## config.mk

```make
export PLATFORM = asap7
export DESIGN_NAME = booth_algorithm
export DESIGN_NICKNAME = d
export VERILOG_FILES = /design/src/rtl/booth_algorithm_pkg.sv /design/src/rtl/booth_algorithm.sv
export SDC_FILE = /design/constraint.sdc
export NUM_CORES = 1
export LEC_CHECK = 0
export BUFFER_PORTS_ARGS = -buffer_cell BUFx4_ASAP7_75t_R
export CAP_MARGIN = 20
export CORE_ASPECT_RATIO = 1.2
export CORE_MARGIN = 1
export CORE_UTILIZATION = 30
export CORNER = WC
export DETAILED_ROUTE_END_ITERATION = 16
export GPL_TIMING_DRIVEN = 0
export SLEW_MARGIN = 20
export SYNTH_ARGS = -nofsm -noshare
export SYNTH_HDL_FRONTEND = slang
export SYNTH_SLANG_ARGS = --single-unit
```

## constraint.sdc

```tcl
# times in ps, capacitances in fF
create_clock -name clk -period 1045 [get_ports clk]
set_input_delay 156.75 -clock clk [delete_from_list [all_inputs] [get_ports clk]]
set_output_delay 156.75 -clock clk [all_outputs]
set_load 5 [all_outputs]
```

## src/rtl/booth_algorithm_pkg.sv

```systemverilog
// Floating-point format constants shared by the FP multiplier datapath.
// The Booth mantissa multiplier takes its operand width from here.
package booth_algorithm_pkg;

    localparam int MB      = 23;       // stored mantissa bits
    localparam int EB      = 8;        // exponent bits
    localparam int BOOTH_N = MB + 2;   // {2'b01, mantissa} operand width

endpackage

```

## src/rtl/booth_algorithm.sv

```systemverilog
// Sequential radix-2 Booth multiplier: N-bit signed x N-bit signed -> 2N-bit
// signed product, one Booth step per clock. The accumulator A carries one
// extra bit so that min x min is representable without overflow.
module booth_algorithm
    import booth_algorithm_pkg::*;
#(
    parameter int N = BOOTH_N
) (
    input  logic           clk,
    input  logic           rst,
    input  logic           start,
    input  logic [N-1:0]   multiplier,
    input  logic [N-1:0]   multiplicand,
    output logic           busy,
    output logic           done,
    output logic [2*N-1:0] product
);

    localparam int CW = $clog2(N + 1);

    typedef enum logic [1:0] {
        S_IDLE,
        S_RUN,
        S_DONE
    } state_t;

    state_t         state_q, state_d;
    logic [N:0]     m_q, m_d;
    logic [N:0]     a_q, a_d;
    logic [N-1:0]   q_q, q_d;
    logic           q1_q, q1_d;
    logic [CW-1:0]  cnt_q, cnt_d;
    logic [2*N-1:0] prod_q, prod_d;

    logic [N:0]     sum;
    logic [N:0]     a_step;
    logic [N-1:0]   q_step;
    logic           q1_step;

    // One Booth step: conditional add/subtract of M, then arithmetic right
    // shift of {A,Q,q_1} replicating the sign of the updated accumulator.
    always_comb begin
        sum = a_q;
        case ({q_q[0], q1_q})
            2'b01:   sum = a_q + m_q;
            2'b10:   sum = a_q - m_q;
            default: sum = a_q;
        endcase
        {a_step, q_step} = {sum[N], sum, q_q[N-1:1]};
        q1_step          = q_q[0];
    end

    // Next-state, datapath loads and status outputs.
    always_comb begin
        state_d = state_q;
        m_d     = m_q;
        a_d     = a_q;
        q_d     = q_q;
        q1_d    = q1_q;
        cnt_d   = cnt_q;
        prod_d  = prod_q;
        busy    = 1'b0;
        done    = 1'b0;
        case (state_q)
            S_IDLE: begin
                if (start) begin
                    m_d     = {multiplicand[N-1], multiplicand};
                    a_d     = '0;
                    q_d     = multiplier;
                    q1_d    = 1'b0;
                    cnt_d   = CW'(N);
                    state_d = S_RUN;
                end
            end
            S_RUN: begin
                busy  = 1'b1;
                a_d   = a_step;
                q_d   = q_step;
                q1_d  = q1_step;
                cnt_d = cnt_q - CW'(1);
                // Last step: capture the result so it is valid alongside done.
                if (cnt_q == CW'(1)) begin
                    prod_d  = {a_step[N-1:0], q_step};
                    state_d = S_DONE;
                end
            end
            S_DONE: begin
                done    = 1'b1;
                state_d = S_IDLE;
            end
            default: state_d = S_IDLE;
        endcase
    end

    // State and datapath registers; reset aborts any multiply in flight.
    always_ff @(posedge clk) begin
        if (rst) begin
            state_q <= S_IDLE;
            m_q     <= '0;
            a_q     <= '0;
            q_q     <= '0;
            q1_q    <= 1'b0;
            cnt_q   <= '0;
            prod_q  <= '0;
        end else begin
            state_q <= state_d;
            m_q     <= m_d;
            a_q     <= a_d;
            q_q     <= q_d;
            q1_q    <= q1_d;
            cnt_q   <= cnt_d;
            prod_q  <= prod_d;
        end
    end

    assign product = prod_q;

endmodule

```

## asap7_excerpts/config.mk

```make
# Excerpt of asap7/config.mk
# A value set with ?= is a default, which the design's own settings replace.
export DONT_USE_CELLS          = *x1p*_ASAP7* *xp*_ASAP7*
export DONT_USE_CELLS          += SDF* ICG*
export MIN_ROUTING_LAYER       ?= M2
export MIN_CLK_ROUTING_LAYER   ?= M4
export MAX_ROUTING_LAYER       ?= M7
```

## asap7_excerpts/tech.lef

```lef
# Excerpt of asap7/lef/asap7_tech_1x_201209.lef
LAYER M1
  TYPE ROUTING ;
  DIRECTION VERTICAL ;
  PITCH 0.036 ;
  WIDTH 0.018 ;
END M1
LAYER M2
  TYPE ROUTING ;
  DIRECTION HORIZONTAL ;
  WIDTH 0.018 ;
  PITCH 0.045 0.036 ;
END M2
LAYER M3
  TYPE ROUTING ;
  DIRECTION VERTICAL ;
  PITCH 0.036 ;
  WIDTH 0.018 ;
END M3
LAYER M4
  TYPE ROUTING ;
  DIRECTION HORIZONTAL ;
  PITCH 0.048 ;
  WIDTH 0.024 ;
END M4
LAYER M5
  TYPE ROUTING ;
  DIRECTION VERTICAL ;
  PITCH 0.048 ;
  WIDTH 0.024 ;
END M5
LAYER M6
  TYPE ROUTING ;
  DIRECTION HORIZONTAL ;
  PITCH 0.064 ;
  WIDTH 0.032 ;
END M6
LAYER M7
  TYPE ROUTING ;
  DIRECTION VERTICAL ;
  PITCH 0.064 ;
  WIDTH 0.032 ;
  TYPE ROUTING ;
  DIRECTION VERTICAL ;
END M7
# Excerpt of asap7/lef/asap7sc7p5t_28_R_1x_220121a.lef
SITE asap7sc7p5t
  CLASS CORE ;
  SIZE 0.054 BY 0.270 ;
END asap7sc7p5t
```

## asap7_excerpts/setRC.tcl

```tcl
# Excerpt of asap7/setRC.tcl
# kohm/um and fF/um, for estimates until the routed wires are extracted.
set_layer_rc -layer M2 -resistance 4.62311E-02 -capacitance 1.84542E-01
set_layer_rc -layer M3 -resistance 3.63251E-02 -capacitance 1.53955E-01
set_layer_rc -layer M4 -resistance 2.03083E-02 -capacitance 1.89434E-01
set_layer_rc -layer M5 -resistance 1.93005E-02 -capacitance 1.71593E-01
set_layer_rc -layer M6 -resistance 1.18619E-02 -capacitance 1.76146E-01
set_layer_rc -layer M7 -resistance 1.25311E-02 -capacitance 1.47030E-01
set_wire_rc -signal -resistance 3.23151E-02 -capacitance 1.73323E-01
set_wire_rc -clock -resistance 5.13971E-02 -capacitance 1.44549E-01
```

## asap7_excerpts/cells.lib

```liberty
/* An excerpt, not the whole library; the values are those that the flow read. Cells: for some kinds
   of gate, the type with the most total area after synthesis (run 1). It also covers part of the
   worst setup path after synthesis (run 1). Some of that path's arcs have their delay table, in
   full. Where several tables fit an arc's edges, the slowest sets its delay; tables that set no
   delay on this path are left out. Units and nominal conditions, the same in each file, are given
   once. Everything else is left out. */
/* asap7/lib/NLDM/asap7sc7p5t_INVBUF_RVT_SS_nldm_220122.lib.gz */
library (asap7sc7p5t_INVBUF_RVT_SS_nldm_211120) {
  delay_model : table_lookup;
  capacitive_load_unit (1,ff);
  leakage_power_unit : "1pW";
  time_unit : "1ps";
  voltage_unit : "1V";
  nom_temperature : 100;
  nom_voltage : 0.63;
  operating_conditions (PVT_0P63V_100C) {
    process : 1;
    temperature : 100;
    voltage : 0.63;
  }
  lu_table_template (delay_template_7x7_x1) {
    variable_1 : input_net_transition;
    variable_2 : total_output_net_capacitance;
  }
  cell (BUFx2_ASAP7_75t_R) {
    area : 0.0729;
    leakage_power () {
      value : 1885.9;
    }
    pin (Y) {
      direction : output;
      function : "A";
      max_capacitance : 92.16;
    }
    pin (A) {
      direction : input;
      capacitance : 0.5065;
    }
  }
  cell (BUFx3_ASAP7_75t_R) {
    area : 0.08748;
    pin (Y) {
      direction : output;
      function : "A";
      max_capacitance : 92.16;
      timing () {
        related_pin : "A";
        timing_sense : positive_unate;
        timing_type : combinational;
        cell_rise (delay_template_7x7_x1) {
          index_1 ("5, 10, 20, 40, 80, 160, 320");
          index_2 ("1.44, 2.88, 5.76, 11.52, 23.04, 46.08, 92.16");
          values ( \
            "21.6123, 25.3873, 32.0785, 44.7256, 69.5331, 118.873, 217.384", \
            "23.3848, 27.1437, 33.8478, 46.5008, 71.3093, 120.657, 219.173", \
            "27.1431, 30.8771, 37.5719, 50.2205, 75.0318, 124.384, 222.905", \
            "33.8486, 37.6256, 44.2903, 56.9299, 81.7746, 131.14, 229.669", \
            "43.5504, 47.4832, 54.324, 67.0602, 91.8163, 141.166, 239.709", \
            "57.0291, 61.3566, 68.4197, 81.1013, 105.991, 155.123, 253.688", \
            "75.1665, 80.082, 87.7301, 100.672, 125.284, 174.562, 273.628" \
          );
        }
      }
    }
    pin (A) {
      direction : input;
      capacitance : 0.587707;
    }
  }
}
/* asap7/lib/NLDM/asap7sc7p5t_OA_RVT_SS_nldm_211120.lib.gz */
library (asap7sc7p5t_OA_RVT_SS_nldm_211120) {
  cell (OA211x2_ASAP7_75t_R) {
    area : 0.11664;
    leakage_power () {
      value : 2244.72;
    }
    pin (Y) {
      direction : output;
      function : "(A1 * B * C) + (A2 * B * C)";
      max_capacitance : 92.16;
    }
    pin (A1) {
      direction : input;
      capacitance : 0.452518;
    }
    pin (A2) {
      direction : input;
      capacitance : 0.481403;
    }
    pin (B) {
      direction : input;
      capacitance : 0.364942;
    }
    pin (C) {
      direction : input;
      capacitance : 0.375156;
    }
  }
}
/* asap7/lib/NLDM/asap7sc7p5t_SEQ_RVT_SS_nldm_220123.lib */
library (asap7sc7p5t_SEQ_RVT_SS_nldm_220123) {
  cell (DFFHQNx1_ASAP7_75t_R) {
    area : 0.2916;
    leakage_power () {
      value : 3148.24;
    }
    pin (QN) {
      direction : output;
      function : "IQN";
      max_capacitance : 46.08;
    }
    pin (CLK) {
      direction : input;
      capacitance : 0.446638;
    }
    pin (D) {
      direction : input;
      capacitance : 0.524726;
    }
    ff (IQN,IQNN) {
      clocked_on : "CLK";
      next_state : "!D";
    }
  }
}
/* asap7/lib/NLDM/asap7sc7p5t_SIMPLE_RVT_SS_nldm_211120.lib.gz */
library (asap7sc7p5t_SIMPLE_RVT_SS_nldm_211120) {
  lu_table_template (delay_template_7x7_x1) {
    variable_1 : input_net_transition;
    variable_2 : total_output_net_capacitance;
  }
  cell (FAx1_ASAP7_75t_R) {
    area : 0.20412;
    pin (CON) {
      direction : output;
      function : "(!A * !B) + (!A * !CI) + (!B * !CI)";
      max_capacitance : 46.08;
      timing () {
        related_pin : "B";
        timing_sense : negative_unate;
        timing_type : combinational;
        when : "(A * !CI)";
        cell_fall (delay_template_7x7_x1) {
          index_1 ("5, 10, 20, 40, 80, 160, 320");
          index_2 ("0.72, 1.44, 2.88, 5.76, 11.52, 23.04, 46.08");
          values ( \
            "22.4588, 28.977, 41.7953, 67.0222, 117.273, 217.673, 418.166", \
            "23.9344, 30.4979, 43.3284, 68.6762, 118.922, 219.25, 419.822", \
            "27.1778, 33.797, 46.5615, 71.9122, 122.16, 222.552, 423.086", \
            "33.8558, 40.5601, 53.4669, 78.4952, 128.978, 229.143, 429.598", \
            "44.6751, 53.2477, 67.4254, 92.7212, 143.199, 243.476, 443.28", \
            "59.0728, 70.7241, 89.9489, 120.46, 170.88, 270.943, 471.08", \
            "78.7214, 94.3985, 120.007, 161.553, 225.56, 325.76, 524.964" \
          );
        }
      }
    }
    pin (SN) {
      direction : output;
      function : "(A * B * !CI) + (A * !B * CI) + (!A * B * CI) + (!A * !B * !CI)";
      max_capacitance : 46.08;
    }
    pin (A) {
      direction : input;
      capacitance : 1.68142;
    }
    pin (B) {
      direction : input;
      capacitance : 1.83977;
    }
    pin (CI) {
      direction : input;
      capacitance : 1.3961;
    }
  }
  cell (NAND2x1_ASAP7_75t_R) {
    area : 0.08748;
    leakage_power () {
      value : 1019.9;
    }
    pin (Y) {
      direction : output;
      function : "(!A) + (!B)";
      max_capacitance : 46.08;
    }
    pin (A) {
      direction : input;
      capacitance : 0.924899;
    }
    pin (B) {
      direction : input;
      capacitance : 0.924444;
    }
  }
  cell (XNOR2x1_ASAP7_75t_R) {
    area : 0.17496;
    pin (Y) {
      direction : output;
      function : "(A * B) + (!A * !B)";
      max_capacitance : 46.08;
      timing () {
        related_pin : "B";
        timing_sense : positive_unate;
        timing_type : combinational;
        when : "A";
        cell_rise (delay_template_7x7_x1) {
          index_1 ("5, 10, 20, 40, 80, 160, 320");
          index_2 ("0.72, 1.44, 2.88, 5.76, 11.52, 23.04, 46.08");
          values ( \
            "27.8404, 31.0826, 36.6567, 46.559, 65.3336, 102.284, 175.972", \
            "29.1746, 32.4205, 38.011, 47.9249, 66.7036, 103.682, 177.37", \
            "31.7014, 34.9456, 40.5336, 50.4616, 69.2539, 106.236, 179.924", \
            "36.5161, 39.725, 45.3417, 55.3445, 74.032, 111.18, 184.709", \
            "44.2024, 47.5741, 53.3591, 63.5841, 82.5014, 119.483, 193.185", \
            "55.515, 59.0825, 65.1423, 75.5109, 94.629, 131.97, 205.54", \
            "71.4965, 75.5286, 82.0283, 92.8316, 112.211, 149.469, 223.86" \
          );
        }
      }
    }
    pin (A) {
      direction : input;
      capacitance : 1.3931;
    }
    pin (B) {
      direction : input;
      capacitance : 1.40192;
    }
  }
  cell (XNOR2x2_ASAP7_75t_R) {
    area : 0.16038;
    leakage_power () {
      value : 3279.96;
    }
    pin (Y) {
      direction : output;
      function : "(A * B) + (!A * !B)";
      max_capacitance : 92.16;
    }
    pin (A) {
      direction : input;
      capacitance : 0.902191;
    }
    pin (B) {
      direction : input;
      capacitance : 0.858791;
    }
  }
}
```

# Cells and area after synthesis (run 1), for the excerpt's cell types
# lib_cell n total_area_um2
set synth_cells_by_type {}
lappend synth_cells_by_type {DFFHQNx1 133 38.783}
lappend synth_cells_by_type {OA211x2 83 9.681}
lappend synth_cells_by_type {BUFx2 132 9.623}
lappend synth_cells_by_type {XNOR2x2 58 9.302}
lappend synth_cells_by_type {NAND2x1 93 8.136}
lappend synth_cells_by_type {XNOR2x1 3 0.525}
lappend synth_cells_by_type {FAx1 1 0.204}
lappend synth_cells_by_type {BUFx3 1 0.087}
lappend synth_cells_by_type {{other types (36)} 557 53.975}
lappend synth_cells_by_type {total 1061 130.316}

# Cell delays on the worst setup path before layout (run 1)
# OpenSTA, ideal clock, no wires.
dict set report synth_launch {
  path_kind {register to register}
  launch_clk_at_ps 0.0
}
# lib_cell pins edge_in_out input_slew_ps load_cap_fF arc_delay_ps out_arrival_ps
set synth_path_arcs {}
lappend synth_path_arcs {DFFHQNx1 {CLK -> QN} {rise -> fall} 0.0 4.03 96.1 96.1}
lappend synth_path_arcs {INVx1 {A -> Y} {fall -> rise} 65.6 2.31 40.3 136.4}
lappend synth_path_arcs {BUFx2 {A -> Y} {rise -> rise} 49.3 4.83 51.0 187.3}
lappend synth_path_arcs {BUFx3 {A -> Y} {rise -> rise} 40.4 5.96 44.8 232.2}
lappend synth_path_arcs {NAND2x1 {B -> Y} {rise -> fall} 34.7 2.41 26.3 258.5}
lappend synth_path_arcs {AND2x2 {B -> Y} {fall -> fall} 31.5 1.23 37.2 295.6}
lappend synth_path_arcs {XNOR2x2 {B -> Y} {fall -> rise} 14.7 1.84 46.7 342.3}
lappend synth_path_arcs {FAx1 {B -> CON} {rise -> fall} 23.4 1.95 39.5 381.8}
lappend synth_path_arcs {MAJx2 {B -> Y} {fall -> fall} 62.2 1.02 58.0 439.8}
lappend synth_path_arcs {OA211x2 {A2 -> Y} {fall -> fall} 18.0 0.51 48.0 487.8}
lappend synth_path_arcs {OA21x2 {A1 -> Y} {fall -> fall} 19.7 2.20 42.6 530.5}
lappend synth_path_arcs {AO221x1 {B1 -> Y} {fall -> fall} 21.6 2.30 56.1 586.5}
lappend synth_path_arcs {AO22x1 {B1 -> Y} {fall -> fall} 34.5 2.14 55.3 641.8}
lappend synth_path_arcs {XNOR2x2 {B -> Y} {fall -> rise} 31.3 0.49 46.5 688.4}
lappend synth_path_arcs {AND2x2 {B -> Y} {rise -> rise} 13.6 1.40 30.6 719.0}
lappend synth_path_arcs {XNOR2x1 {B -> Y} {rise -> rise} 18.9 0.93 32.4 751.4}
lappend synth_path_arcs {AO32x1 {B1 -> Y} {rise -> rise} 40.2 0.51 42.4 793.7}
lappend synth_path_arcs {BUFx2 {A -> Y} {rise -> rise} 19.1 0.52 26.2 819.9}
dict set report synth_capture {
  t_arrival_ps 819.9
  required_ps 1017.4
  path_slack_ps 197.5
}

==> results of run 1 <==
==> cell usage after synthesis, types with 3 or more instances <==
cell and instances:
AND5x1 9, XNOR2x2 58, OAI22x1 11, AO32x1 24, AOI221x1 4, MAJx2 18, INVx1 126, NOR3x1 4
XNOR2x1 3, NAND3x1 3, AO21x1 39, XOR2x2 20, AOI21x1 13, OA21x2 47, BUFx2 132, NAND2x1 93
OR3x1 33, DFFHQNx1 133, AND2x2 55, AO221x1 25, AOI22x1 4, AOI211x1 9, OA31x2 5, OA211x2 83
NOR2x1 22, AND4x1 17, OR2x2 21, AND3x1 18, OAI21x1 12
==> report_power, final <==
part | total (mW) | internal, mW | switching, mW
logic | 0.147 | 0.0744 | 0.0713
clock network | 0.185 | 0.118 | 0.0674
registers | 0.142 | 0.133 | 0.00867
==> worst reg2reg max path: stages, from the launching register on <==
cell,delay (ps)
DFFHQNx1,128
INVx1,59
BUFx2,60
BUFx3,53
NAND2x1,49
AND2x2,48
XNOR2x2,58
FAx1,53
MAJx2,60
OA211x2,39
OA21x2,39
AO221x1,58
AO22x1,57
XNOR2x2,61
AND2x2,32
XNOR2x1,35
AO32x1,55
BUFx2,31
==> flip-flops by register name, summed over array words and instances (netlist names) <==
signal,cells
a_q,25
product,50
q1_q,1
cnt_q,5
q_q,25
m_q,25
state_q,2
==> worst min path at each step <==
stage	startpoint	end	slack (ps)	cells past startpoint
6_report	multiplier[19]	q_q[19]	89	2
5_1_grt	multiplier[19]	q_q[19]	83	2
4_1_cts	multiplier[20]	q_q[20]	85	2
3_5_place_dp	product[45]	product[45]	89	1
3_3_place_gp	product[45]	product[45]	88	1
2_1_floorplan	product[45]	product[45]	82	1
==> routing by layer <==
layer / up-vias / GRT usage (%)
M2: 5319 / 17.2
M1: 3836 / -
M5: 0 / 1.74
M4: 55 / 1.89
M3: 433 / 15.0
M6: 0 / 0
M7: - / 0
==> cell families (layout without fill, tap and decap cells) <==
group / count (synthesis) / after routing / synth area share [%]
flops: 133 / 133 / 29.8
xor+xnor: 83 / 83 / 10.3
compound gates: 285 / 285 / 26.4
fa+ha+maj: 19 / 19 / 1.97
buf+inv: 261 / 397 / 11.9
simple gates: 280 / 280 / 19.7
==> per-stage QoR <==
stage	total power [mW]	util (%)	instances	setup slack [ps]	hold WS [ps]
after floorplan	0.268	-	1061	197	82.5
after global placement	0.291	33.9	1333	67.4	88.0
after detailed placement	0.292	33.9	1333	67.6	89.3
after CTS	0.476	36.2	1365	61.7	85.4
after global routing	0.488	36.2	1365	30.2	82.7
final	0.474	36.2	1365	62.2	89.1
==> final cells by class <==
class | instances | area (sq um)
fillers | 2035 | 274
multi-input cells | 667 | 76.0
flip-flops and latches | 133 | 38.8
repair buffers | 104 | 10.6
plain buffers | 135 | 9.97
clock buffers | 21 | 6.82
inverters | 126 | 5.51
well taps | 168 | 4.90
clock inverters | 11 | 2.95
==> out/metrics.yaml, run 1 <==
yosys:
  async_reset_ff_share_pct: 0
  yosysWarningCount: 1
  synth_area_sq_um: 130
  seq_area_frac_synth_pct: 29.8
  ys.flop_type: "DFFHQNx1"
  synthTopCellsByArea: "DFFHQNx1 30%, OA211x2 7.4%, BUFx2 7.4%"
  netlist.area_leader.share_pct: 29.8
  avgSynthCellArea_sq_um: 0.123
  synth_seq_cells: 133
  yosysTopAreaCell: "DFFHQNx1"
  synthDistinctLibCells: 44
  synthCells: 1061
  synth_fp_nets: 1115
finish:
  antenna_cells: 0
  area_delta_synth_final_pct: 19.4
  mostFrequentLayoutCells: "133 x DFFHQNx1, 132 x BUFx2, 126 x INVx1"
  nets: 1238
  drive_gt1_share_pct: 49.0
  fin_area_sq_um: 156
  final_common_cell: "DFFHQNx1"
setup_path:
  crit_arrival_ps: 1088
  crit_path_end_kind: "register"
  cp_max_fo: 10
  r2r-start: "q_q[0]"
  max_stage_delay_ps: 128
  r2r_setup_slack_ps: 62
  endpoint: "a_q[15]"
  cp.depth: 17
  start_kind: "register"
  crit_family: "compound AO/OA/AOI/OAI gates"
  path_buf_inv: 4
  required_ps: 1150
  critical_path.reg2reg.endpoint: "a_q[15]"
  cpMaxStageDelayCell: "DFFHQNx1"
  path_cells: "INVx1 -> BUFx2 -> BUFx3 -> NAND2x1 -> AND2x2 -> XNOR2x2 -> FAx1 -> MAJx2 -> OA211x2 -> OA21x2 -> AO221x1 -> AO22x1 -> XNOR2x2 -> AND2x2 -> XNOR2x1 -> AO32x1 -> BUFx2"
  crit_type: "register to register"
  worstRegToRegCells: 17
  critPathLaunch: "q_q[0]"
clock_network:
  cts_setup_buffers: 0
  htreeDepth: 4
  clockBufferDepth: 2
  cts_root_buffer: "BUFx8"
  cts_sinks: 133
  numCtsBuffers: 17
  ctsResizeCount: 0
  cts_tree: "done"
  clk_pin_slew_ps: 20
  cts_hold_buf: 0
  clk_latency_ps: 115
floorplanning:
  io_pins: 105
  core_area_sq_um: 430
  start_util_pct: 30.3
  die_h_microns: 24.8
  die_w_microns: 21.0
  die-area_sq_um: 522
  rows: 84
flow_run:
  maxCapViolCount: 0
sta:
  fmax_mhz: 1020
  setup_viol: 0
  slew_headroom_pct: 55.5
  post-route-min-period_ps: 983
  rsz0062_at_grt: "no"
  finalHoldViolCount: 0
  maxSlewViolCount: 0
  tightest_slew_ps: 142
  fin_crit_sh_pct: 94.0
  clock_skew_ps: 9.52
  tns_ps: 0
power_and_ir_drop:
  leakage_nw: 2100
  peakVddDrop_mv: 1.31
  power_density_nw_per_um2: 3050
grt:
  first_global_vias: 8758
  grt_max_degree: 17
  grt_overflow: 0
  track_usage_pct: 7.39
  grt_pass1_wl_microns: 4780
detailed_routing:
  drtIter0Drc: 173
  wirelength_microns: 3180
  antenna_left: 0
  top_layer: "M5"
  vias_per_cell: 7.06
  drc: 0
  dr.pass1.iters: 4
  num_vias: 9643
  wl_per_cell_microns: 2.33
  wl_m4_microns: 232
  route.m3.wl_microns: 1560
  wl_m2_microns: 1340
placed_design:
  hpwl_microns: 2520
  place_area_sq_um: 146
  gp_congestion: 0.576
  port_buffers: 104
run_status:
  status: "finished clean"
min_path:
  hp-class: "input pin to register"
No activity file was read; power rests on OpenSTA's default activity.
==> inputs of run 2 (changes only) <==
--- a/config.mk
+++ b/config.mk
@@ -11,6 +11,7 @@
 export CORE_MARGIN = 1
 export CORE_UTILIZATION = 30
 export CORNER = WC
+export CTS_BUF_LIST = BUFx4_ASAP7_75t_R
 export DETAILED_ROUTE_END_ITERATION = 16
 export GPL_TIMING_DRIVEN = 0
 export SLEW_MARGIN = 20
==> run 2 against run 1 <==
Non-clock buffer count stayed put. Critical path depth is the same. Design area is 3.1% lower. Final cell count is the same. Sequential share of layout area is 0.79 points higher. Global-route usage decreased by 0.074 points. Utilization shrank 1.1 points. Register-to-register slack lost 6 ps. Die area unchanged. Clock-buffer cell count decreased by 4. Worst hold slack got worse by 8.8 ps. Clock power decreased by 52%. Critical endpoint unchanged. Largest cell class unchanged.
==> out/metrics.yaml, run 2 (same netlist as run 1, synthesis figures left out) <==
power_and_ir_drop:
  leakage_nw: 1980  # was 2100 nW
  p_sw_share_pct: 36.4  # was 31.1%
  combPwrFrac_pct: 39.2  # was 31.1%
  sequentialPowerShare_pct: 37.3  # was 29.8%
  peakVddDrop_mv: 0.792  # was 1.31 mV
  p_clk_share_pct: 23.4  # was 39.1%
  switchingPower_mw: 0.137  # was 0.147 mW
  power_density_nw_per_um2: 2490  # was 3050 nW/um^2
  power.internal_mw: 0.237  # was 0.325 mW
  power_mw: 0.375  # was 0.474 mW
clock_network:
  cts_hold_buf: 0  # unchanged
  ctsResizeCount: 0  # unchanged
  numCtsBuffers: 17  # unchanged
  clk_pin_slew_ps: 46  # was 20 ps
  cts_setup_buffers: 0  # unchanged
  cts_tree: "done"  # unchanged
  clk_latency_ps: 118  # was 115 ps
  clockBufferDepth: 2  # unchanged
  cts_sinks: 133  # unchanged
  htreeDepth: 4  # unchanged
  cts_root_buffer: "BUFx4"  # was BUFx8
sta:
  fmax_mhz: 1010  # was 1020 MHz
  maxSlewViolCount: 0  # unchanged
  slew_headroom_pct: 55.5  # about the same
  tightest_slew_ps: 142  # about the same
  clock_skew_ps: 9.06  # was 9.52 ps
  finalHoldViolCount: 0  # unchanged
  rsz0062_at_grt: "no"  # unchanged
  post-route-min-period_ps: 989  # was 983 ps
  setup_viol: 0  # unchanged
  tns_ps: 0  # unchanged
  fin_crit_sh_pct: 94.7  # was 94.0%
grt:
  first_global_vias: 8716  # was 8758
  grt_pass1_wl_microns: 4750  # was 4780 microns
  track_usage_pct: 7.32  # was 7.39%
  grt_overflow: 0  # unchanged
  grt_max_degree: 17  # unchanged
floorplanning:
  start_util_pct: 30.3  # unchanged
  io_pins: 105  # unchanged
  die_w_microns: 21.0  # unchanged
  rows: 84  # unchanged
  die-area_sq_um: 522  # unchanged
  die_h_microns: 24.8  # unchanged
  core_area_sq_um: 430  # unchanged
detailed_routing:
  vias_per_cell: 7.11  # was 7.06
  wirelength_microns: 3170  # was 3180 microns
  drc: 0  # unchanged
  num_vias: 9700  # was 9643
  antenna_left: 0  # unchanged
  dr.pass1.iters: 4  # unchanged
  wl_per_cell_microns: 2.32  # was 2.33 microns
  drtIter0Drc: 179  # was 173
flow_run:
  maxCapViolCount: 0  # unchanged
setup_path:
  start_kind: "register"  # unchanged
  cp_max_fo: 10  # unchanged
  crit_path_end_kind: "register"  # unchanged
  required_ps: 1142  # was 1150 ps
  cpMaxStageDelayCell: "DFFHQNx1"  # unchanged
  path_cells: "INVx1 -> BUFx2 -> BUFx3 -> NAND2x1 -> AND2x2 -> XNOR2x2 -> FAx1 -> MAJx2 -> OA211x2 -> OA21x2 -> AO221x1 -> AO22x1 -> XNOR2x2 -> AND2x2 -> XNOR2x1 -> AO32x1 -> BUFx2"  # unchanged
  crit_type: "register to register"  # unchanged
  crit_arrival_ps: 1086  # was 1088 ps
  crit_family: "compound AO/OA/AOI/OAI gates"  # unchanged
  path_buf_inv: 4  # unchanged
  max_stage_delay_ps: 137  # was 128 ps
finish:
  drive_gt1_share_pct: 49.0  # unchanged
  nets: 1238  # unchanged
  antenna_cells: 0  # unchanged
  largest_reg_flops: 50  # unchanged
  area_delta_synth_final_pct: 15.7  # was 19.4%
  final_common_cell: "DFFHQNx1"  # unchanged
  mostFrequentLayoutCells: "133 x DFFHQNx1, 132 x BUFx2, 126 x INVx1"  # unchanged
  fillers: 2051  # was 2035
run_status:
  status: "finished clean"  # unchanged
min_path:
  hp-class: "input pin to register"  # unchanged
placed_design:
  gp_congestion: 0.576  # unchanged
  port_buffers: 104  # unchanged
  hpwl_microns: 2520  # unchanged
-- run 2: cell types whose count changed in the layout (fill, tap and decap cells not counted), sizes merged --
cell,delta
BUF,-4
INV,+4
-- run 2: worst paths after layout --
kind	startpoint	end	cells after the start	slack (ps)
max	q_q[0]	a_q[15]	17	56
min	multiplier[16]	q_q[16]	2	80
max reg2reg	q_q[0]	a_q[15]	17	56
min reg2reg	product[45]	product[45]	1	89
-- run 2: metal layers --
layer	track usage (%)	routed length, microns	vias to the layer above
M4	2.02	247	51
M7	0	3	-
M3	14.9	1550	456
M1	-	-	3834
M6	0	0	2
M2	17.1	1320	5355
M5	1.42	48	2
-- run 2: layout make-up --
type	instances	area, sq um	share of cell area (%)
Clock buffer	17	1.74	1.15
Tap cell	168	4.90	3.25
Multi-Input combinational cell	667	76.0	50.4
Buffer	135	9.97	6.61
Clock inverter	15	3.27	2.17
Timing Repair Buffer	104	10.6	7.04
Inverter	126	5.51	3.65
Sequential cell	133	38.8	25.7
-- run 2: through the flow --
step	area (sq um)	worst slack (ps)	std cells	hold slack, ps	utilization [%]
after global routing	151	26.9	1365	67.0	35.1
after detailed placement	146	67.6	1333	89.3	33.9
after CTS	151	59.6	1365	75.5	35.1
after global placement	146	67.4	1333	88.0	33.9
final	151	55.8	1365	80.3	35.1
after floorplan	130	197	1061	82.5	-
-- run 2: power groups by stage --
stage               sequential [mW]  combinational, mW  clock (mW)
floorplan                     0.144              0.124           0
global placement              0.145              0.146           0
detailed placement            0.145              0.147           0
CTS                           0.140              0.147      0.0893
global route                  0.141              0.154      0.0934
finish                        0.140              0.147      0.0880
-- run 2: worst reg2reg max path, stage by stage, from the launching register on --
cell and delay (ps):
DFFHQNx1 137, INVx1 58, BUFx2 60, BUFx3 52
NAND2x1 50, AND2x2 49, XNOR2x2 58, FAx1 53
MAJx2 60, OA211x2 39, OA21x2 40, AO221x1 59
AO22x1 58, XNOR2x2 61, AND2x2 32, XNOR2x1 25
AO32x1 51, BUFx2 29
